## config.mk

```make
export PLATFORM = asap7
export DESIGN_NAME = fib_seq_ctrl
export DESIGN_NICKNAME = d
export VERILOG_FILES = /design/src/rtl/fib_pkg.sv /design/src/rtl/fib_step_core.sv /design/src/rtl/fib_seq_ctrl.sv
export SDC_FILE = /design/constraint.sdc
export NUM_CORES = 1
export LEC_CHECK = 0
export BUFFER_PORTS_ARGS = -buffer_cell BUFx2_ASAP7_75t_R
export CORE_ASPECT_RATIO = 1.2
export CORE_UTILIZATION = 48
export CORNER = BC
export CTS_CLUSTER_SIZE = 28
export DETAILED_ROUTE_END_ITERATION = 10
export PLACE_DENSITY = 0.65
export SKIP_CTS_REPAIR_TIMING = 1
export SYNTH_ARGS = -nofsm -noshare
export SYNTH_HDL_FRONTEND = slang
export SYNTH_SLANG_ARGS = --single-unit
```

## constraint.sdc

```tcl
# times in ps, capacitances in fF
create_clock -name clk -period 870 [get_ports clk]
set_clock_uncertainty 20 [all_clocks]
set_input_delay 174 -clock clk [delete_from_list [all_inputs] [get_ports clk]]
set_output_delay 174 -clock clk [all_outputs]
set_load 5 [all_outputs]
```

## src/rtl/fib_pkg.sv

```systemverilog
// Shared types and constants for the Fibonacci request sequencer.
// FSM state encoding, default widths and requester IDs.
package fib_pkg;

    typedef enum logic [1:0] {
        IDLE = 2'd0,
        RUN  = 2'd1,
        DONE = 2'd2
    } state_t;

    localparam int FIB_WIDTH = 32;
    localparam int FIB_IDX_W = 6;

    localparam logic REQ0 = 1'b0;
    localparam logic REQ1 = 1'b1;

endpackage

```

## src/rtl/fib_step_core.sv

```systemverilog
// Fibonacci generator datapath with clear/step control.
// Ports: clk, rst (sync, active-high), clr, step -> a = F(k), ovf_a.
module fib_step_core
    import fib_pkg::*;
#(
    parameter int WIDTH = FIB_WIDTH
) (
    input  logic             clk,
    input  logic             rst,
    input  logic             clr,
    input  logic             step,
    output logic [WIDTH-1:0] a,
    output logic             ovf_a
);

    logic [WIDTH-1:0] r_a;
    logic [WIDTH-1:0] r_b;
    logic             r_ovf_a;
    logic             r_ovf_b;
    logic [WIDTH:0]   w_sum;

    // Extra MSB of the sum is the carry out of a+b.
    assign w_sum = {1'b0, r_a} + {1'b0, r_b};

    always_ff @(posedge clk) begin
        if (rst || clr) begin
            r_a     <= '0;
            r_b     <= WIDTH'(1);
            r_ovf_a <= 1'b0;
            r_ovf_b <= 1'b0;
        end else if (step) begin
            r_a     <= r_b;
            r_b     <= w_sum[WIDTH-1:0];
            // ovf_b tracks b = F(k+1); it becomes ovf_a as b moves to a.
            r_ovf_b <= r_ovf_b | w_sum[WIDTH];
            r_ovf_a <= r_ovf_b;
        end
    end

    assign a     = r_a;
    assign ovf_a = r_ovf_a;

endmodule

```

## src/rtl/fib_seq_ctrl.sv

```systemverilog
// Round-robin request scheduler and sequencer for a shared Fibonacci core.
// Ports: two req valid/ready/n channels, one rsp valid/ready/data/ovf/id, busy.
module fib_seq_ctrl
    import fib_pkg::*;
#(
    parameter int WIDTH = FIB_WIDTH,
    parameter int IDX_W = FIB_IDX_W
) (
    input  logic             clk,
    input  logic             rst,
    input  logic             req0_valid,
    input  logic [IDX_W-1:0] req0_n,
    output logic             req0_ready,
    input  logic             req1_valid,
    input  logic [IDX_W-1:0] req1_n,
    output logic             req1_ready,
    output logic             rsp_valid,
    input  logic             rsp_ready,
    output logic [WIDTH-1:0] rsp_data,
    output logic             rsp_ovf,
    output logic             rsp_id,
    output logic             busy
);

    state_t           r_state;
    state_t           w_next;
    logic [IDX_W-1:0] r_cnt;
    logic             r_id;
    logic             r_last_grant;

    logic             w_gnt_id;
    logic             w_accept;
    logic [IDX_W-1:0] w_n;
    logic             w_clr;
    logic             w_step;
    logic             w_rsp_hs;

    // Tie goes to the requester not served last.
    assign w_gnt_id = (req0_valid && req1_valid) ? ~r_last_grant
                    : (req1_valid ? REQ1 : REQ0);
    assign w_accept = (r_state == IDLE) && (req0_valid || req1_valid);
    assign w_n      = (w_gnt_id == REQ1) ? req1_n : req0_n;
    assign w_rsp_hs = (r_state == DONE) && rsp_ready;

    always_ff @(posedge clk) begin
        if (rst) begin
            r_state <= IDLE;
        end else begin
            r_state <= w_next;
        end
    end

    always_comb begin
        w_next = r_state;
        unique case (r_state)
            IDLE: begin
                if (w_accept) begin
                    w_next = (w_n != '0) ? RUN : DONE;
                end
            end
            RUN: begin
                if (r_cnt == IDX_W'(1)) begin
                    w_next = DONE;
                end
            end
            DONE: begin
                if (rsp_ready) begin
                    w_next = IDLE;
                end
            end
            default: w_next = IDLE;
        endcase
    end

    always_comb begin
        req0_ready = 1'b0;
        req1_ready = 1'b0;
        rsp_valid  = 1'b0;
        busy       = 1'b1;
        w_clr      = 1'b0;
        w_step     = 1'b0;
        unique case (r_state)
            IDLE: begin
                busy       = 1'b0;
                req0_ready = req0_valid && (w_gnt_id == REQ0);
                req1_ready = req1_valid && (w_gnt_id == REQ1);
                w_clr      = w_accept;
            end
            RUN:  w_step    = 1'b1;
            DONE: rsp_valid = 1'b1;
            default: busy   = 1'b1;
        endcase
    end

    always_ff @(posedge clk) begin
        if (rst) begin
            r_cnt        <= '0;
            r_id         <= REQ0;
            r_last_grant <= REQ1;
        end else begin
            if (w_accept) begin
                r_cnt <= w_n;
                r_id  <= w_gnt_id;
            end else if (r_state == RUN) begin
                r_cnt <= r_cnt - IDX_W'(1);
            end
            if (w_rsp_hs) begin
                r_last_grant <= r_id;
            end
        end
    end

    fib_step_core #(
        .WIDTH (WIDTH)
    ) u_core (
        .clk   (clk),
        .rst   (rst),
        .clr   (w_clr),
        .step  (w_step),
        .a     (rsp_data),
        .ovf_a (rsp_ovf)
    );

    assign rsp_id = r_id;

endmodule

```

==> metrics, run 1 <==
ant diodes 0; Initial Utilization 48.5%; Worst Path Required 676 ps; Final Hold Viols 0; FF-to-FF End u_core.r_b[25]; Min-Delay Path Depth 1; Tcrit/Tclk final 52.8%; first-pass GRT wire length 2900 um; fmax 2180 MHz; Clock Pin Slew Worst Setup and Hold Paths 20 ps; Worst Tran Pin Value 259 ps; max-slew violation count 0; Sink Count 76; total global-route track usage 9.09%; Hold Startpoint u_core.r_ovf_b; Avg Inst Size Synth 0.121 um2; synthesized area 89.5 um2; CTS tree done; ordered list of cells on the worst path BUFx2, INVx1, OAI21x1, AND4x1, BUFx2; unique cell type count in the Yosys netlist 44; RSZ-0062 raised after global routing false; Final Non-Filler Cells 863; total power 0.403 mW; critical path class in2out; Mapped Cells 741; pin count of the biggest net entering global routing 70; post-synthesis register bit count 76; Yosys top cell by area DFFHQNx1; DR WL M3 954 um; dpl cells 847; core footprint 184 um2; I/O pin count 55; most frequent CP cell BUFx2; Static Leak 63.4 nW; VDD IR max 1.49 mV; Post-DRT Antenna Nets 0; hpwl dp 1330 um; Slew HR 19.1%; Worst-Skew Late Latency 49 ps; Syn Nets 759; Post-route DRC 0; root buffer cell BUFx4; # setup viols final 0; number of port buffers 54; startpoint type of the worst setup path input pin; Power Dens Cells 4320 nW/um2; Max Buffers Root-to-Sink 2; WL M4 97 um; Initial DRC Count 178; Tmin final 460 ps; final core utilization 50.6%; via-per-instance ratio 7.59; Critical Path End Type output pin; grt ovf 0; ys flop type DFFHQNx1; share of layout cells above drive strength 1 38.6%; slowest CP cell OAI21x1; Yosys warnings 1; via count 6547; Seq/Total Area, Yosys 24.8%; commonest non-fill, non-tap cells in the layout 76 x DFFHQNx1, 64 x INVx1, 56 x NAND2x1; top cell type's share of synthesized area 24.8%; CTS buffer count 9; Die Y 17.0 um; Rows 55; worst endpoint data arrival time 266 ps; final setup TNS 0 ps; Die W 14.5 um; Detailed Routing Iterations Pass 1 4; CP max FO 9; vias in the first global route 6128; die area 245 um2; R2R cell count 8; Synth area leaders DFFHQNx1 25%, OA211x2 6.1%, NAND2x1 5.6%, XNOR2x2 4.7%, XOR2x2 4.7%; Routability Congestion 0.552; max_cap viols 0; outcome completed; Max H-tree Level 3; drt wl/cell 2.10 um; internal reg-to-reg setup slack 475 ps; DRT M2 WL 717 um; area grow syn2layout 4.40%; Async SR Flop Fraction 0%; Hold WC Path Type reg2reg; FF-to-FF Start r_state[1]; # nets final 766; commonest non-fill, non-tap cell in the layout DFFHQNx1; total routed wirelength 1810 um; slowest stage delay, CP 25 ps; Hold EP u_core.r_ovf_b
==> synth_stat cells, drive strengths merged, types with 4 or more instances <==
master and n:
AO21 42, AND2 35, NOR2 27, AO221 5
OAI21 29, XOR2 26, OA211 47, OR3 44
NAND3 5, OA21 32, OR4 10, INV 64
AND3 41, NAND2 57, BUF 59, OA22 4
AOI211 6, OR5 7, OAI22 4, XNOR2 28
MAJ 20, OR2 19, AOI21 15, DFFHQN 76
AND4 20
==> state kept, by name (all words and copies together), names as in the netlist <==
| register | flops |
|---|---|
| r_last_grant | 1 |
| u_core.r_b | 32 |
| r_state | 2 |
| u_core.ovf_a | 1 |
| u_core.r_ovf_b | 1 |
| r_cnt | 6 |
| rsp_id | 1 |
| u_core.a | 32 |
==> worst max-delay path: cells and delay by family <==
family | cells | cell delay [ps]
AOI/OAI and AO/OA | 1 | 25
and+or+nand+nor | 1 | 25
buffers and inverters | 3 | 41
==> stage by stage <==
stage          worst slack [ps]  cell area (um2)  hold WS [ps]
2_1_floorplan               436             89.5          24.5
3_3_place_gp                400             91.9          26.6
3_5_place_dp                396             91.9          26.7
4_1_cts                     410             93.4          27.9
5_1_grt                     407             93.4          29.5
6_report                    410             93.4          27.6
==> metal layers <==
layer / part of all wire (%) / global-route usage, %
M4: 5.4 / 1.75
M2: 40 / 19.6
M5: 2.4 / 2.56
M3: 53 / 20.0
M7: 0 / 0
M6: 0 / 0
==> kinds of logic after synthesis <==
group	Yosys count	synth area share, %
simple gates	267	27.4
buf+inv	123	8.60
xor+xnor	54	9.71
flops	76	24.8
fa+ha+maj	21	3.16
compound gates	200	26.4
==> report_power, final <==
group / switching [mW] / leakage (nW) / internal (mW)
registers: 0.0215 / 12.4 / 0.151
logic: 0.0807 / 49.9 / 0.0652
clock network: 0.0522 / 1.14 / 0.0328
==> cell type report <==
cell class,instances,area [um2]
fill,976,91.0
multi-input combinational,542,59.7
sequential,76,22.2
tap,110,3.21
clock inverter,5,0.437
inverter,64,2.80
clock buffer,11,1.11
timing repair buffer,55,4.02
==> worst max-delay path by stage <==
stage / from / endpoint / slack (ps)
final: req0_valid / req0_ready / 410
after global routing: req0_valid / req0_ready / 407
after CTS: req0_valid / req0_ready / 410
after detailed placement: req1_valid / u_core.r_b[25] / 396
after global placement: req1_valid / u_core.r_b[25] / 400
after floorplan: req0_valid / req0_ready / 436
(Power assumes the default switching activity.)
==> inputs of run 2 (changes only) <==
ABC_AREA = 1   (was default)
clock period = 450 ps   (was 870 ps; I/O delays follow)
==> metrics, run 2 <==
Post-DRT Antenna Nets 0; Routability Congestion 0.578; total routed wirelength 1680 um; area grow syn2layout 7.14%; critical path class reg2reg; Async SR Flop Fraction 0%; Rows 56; Static Leak 65.7 nW; CTS tree done; drt wl/cell 1.72 um; ordered list of cells on the worst path INVx1, NOR2x2, INVx2, AO21x1, AOI21x1; Worst Tran Pin Value 233 ps; RSZ-0062 raised after global routing false; unique cell type count in the Yosys netlist 35; via count 6261; Avg Inst Size Synth 0.115 um2; Mapped Cells 830; commonest non-fill, non-tap cell in the layout NOR2x1; Post-synth top cells 116 x NOR2x1, 112 x INVx1, 83 x AOI21x1; Initial DRC Count 104; hpwl dp 1360 um; Worst Path Required 466 ps; crit path buf inv count 2; commonest non-fill, non-tap cells in the layout 115 x NOR2x1, 112 x INVx1, 83 x AOI21x1; Clock Pin Slew Worst Setup and Hold Paths 21 ps; grt ovf 0; Die Y 17.4 um; Initial Utilization 49.3%; startpoint type of the worst setup path register; total global-route track usage 8.29%; fmax 3150 MHz; I/O pin count 55; Sink Count 76; VDD IR max 2.32 mV; final-layout fill cell count 1017; delay-heaviest family, CP buffers and inverters; core footprint 194 um2; slowest stage delay, CP 82 ps; Syn Nets 848; # nets final 877; ys flop type DFFHQNx1; DR WL M3 880 um; max_cap viols 0; PnR worst setup slack 133 ps; max-slew violation count 0; Power Dens Cells 8310 nW/um2; via-per-instance ratio 6.41; first-pass GRT wire length 2860 um; share of layout cells above drive strength 1 27.8%; most common cell in the netlist NOR2x1; final setup TNS 0 ps; post-synthesis register bit count 76; slowest CP cell INVx2; Tmin final 317 ps; die area 259 um2; Max H-tree Level 3; Detailed Routing Iterations Pass 1 3; Slew HR 27.3%; pin count of the biggest net entering global routing 58; CTS buffer count 9; vias in the first global route 6226; synthesized area 95.3 um2; root buffer cell BUFx4; CP max FO 57; Die W 14.9 um; Seq/Total Area, Yosys 23.3%; DRT M2 WL 671 um; final core utilization 52.8%; Critical Path End Type register; pre-CTS WS 143 ps; number of port buffers 54; ant diodes 0; Post-route DRC 0; Synth area leaders DFFHQNx1 23%, NOR2x1 11%, AOI21x1 10%, OAI21x1 7.8%, NAND2x1 6.9%; outcome completed; worst endpoint data arrival time 334 ps; WL M4 102 um; total power 0.848 mW; Min Hold Slack 26.7 ps; Max Buffers Root-to-Sink 2; Yosys warnings 1; Worst-Skew Late Latency 50 ps; Final Hold Viols 0; Hold WC Path Type reg2reg; top cell type's share of synthesized area 23.3%; Yosys top cell by area DFFHQNx1; # setup viols final 0; Tcrit/Tclk final 70.5%
[run 2: changes by cell type in the layout (fill, tap and decap cells not counted), moves of 34 or more]
cell     previous run  this run
AND3x1             41         7
AOI21x1            15        83
INVx1              64       112
NOR2x1             27       115
OA211x2            47         4
OAI21x1            29        64
OR3x1              44         1
[run 2: cells by family after synthesis]
kind of cell / after synthesis / synth area share, %
AO/OA/AOI/OAI: 248 / 28.4
AND/OR/NAND/NOR: 278 / 26.9
buffers and inverters: 157 / 9.16
flip-flops: 76 / 23.3
adder cells (fa/ha/maj): 2 / 0.352
XOR/XNOR: 69 / 11.9
[run 2: power by group]
part	leakage [nW]	switching [mW]	internal, mW
combinational	50.8	0.148	0.114
clock	2.53	0.106	0.156
sequential	12.4	0.0345	0.289
total	65.7	0.289	0.559
[run 2: metal layers]
layer	global-route usage [%]	share of wire, %	up-vias
M7	0	0	-
M6	0	0	0
M5	1.79	1.7	0
M4	2.25	6.1	31
M3	17.7	52	194
M2	18.3	40	3392
M1	-	-	2644
[run 2: final cells by class]
cell class                      count  area [um2]  area share, %
Clock buffer                       13        2.46           2.41
Clock inverter                      3       0.306          0.300
Inverter                          118        5.25           5.14
Multi-Input combinational cell    597        64.5           63.1
Sequential cell                    76        22.2           21.7
Tap cell                          112        3.27           3.20
Timing Repair Buffer               57        4.20           4.11
[run 2: per-stage QoR]
step,instance area (um2),cells
floorplan,95.3,830
global placement,99.3,960
detailed placement,99.3,960
global route,102,976
finish,102,976
CTS,102,976
[run 2: worst paths after layout]
kind | depth (start not counted) | end | from | slack (ps)
worst max-delay path | 5 | u_core.r_b[16] | r_state[1] | 133
worst min-delay path | 2 | rsp_id | rsp_id | 27
worst max register to register | 5 | u_core.r_b[16] | r_state[1] | 133
worst min register to register | 2 | rsp_id | rsp_id | 27
[run 2: worst reg2reg max path, stage by stage (launching register included)]
cell and delay (ps):
DFFHQNx1 46, INVx1 16, NOR2x2 43, INVx2 88, AO21x1 81, AOI21x1 10
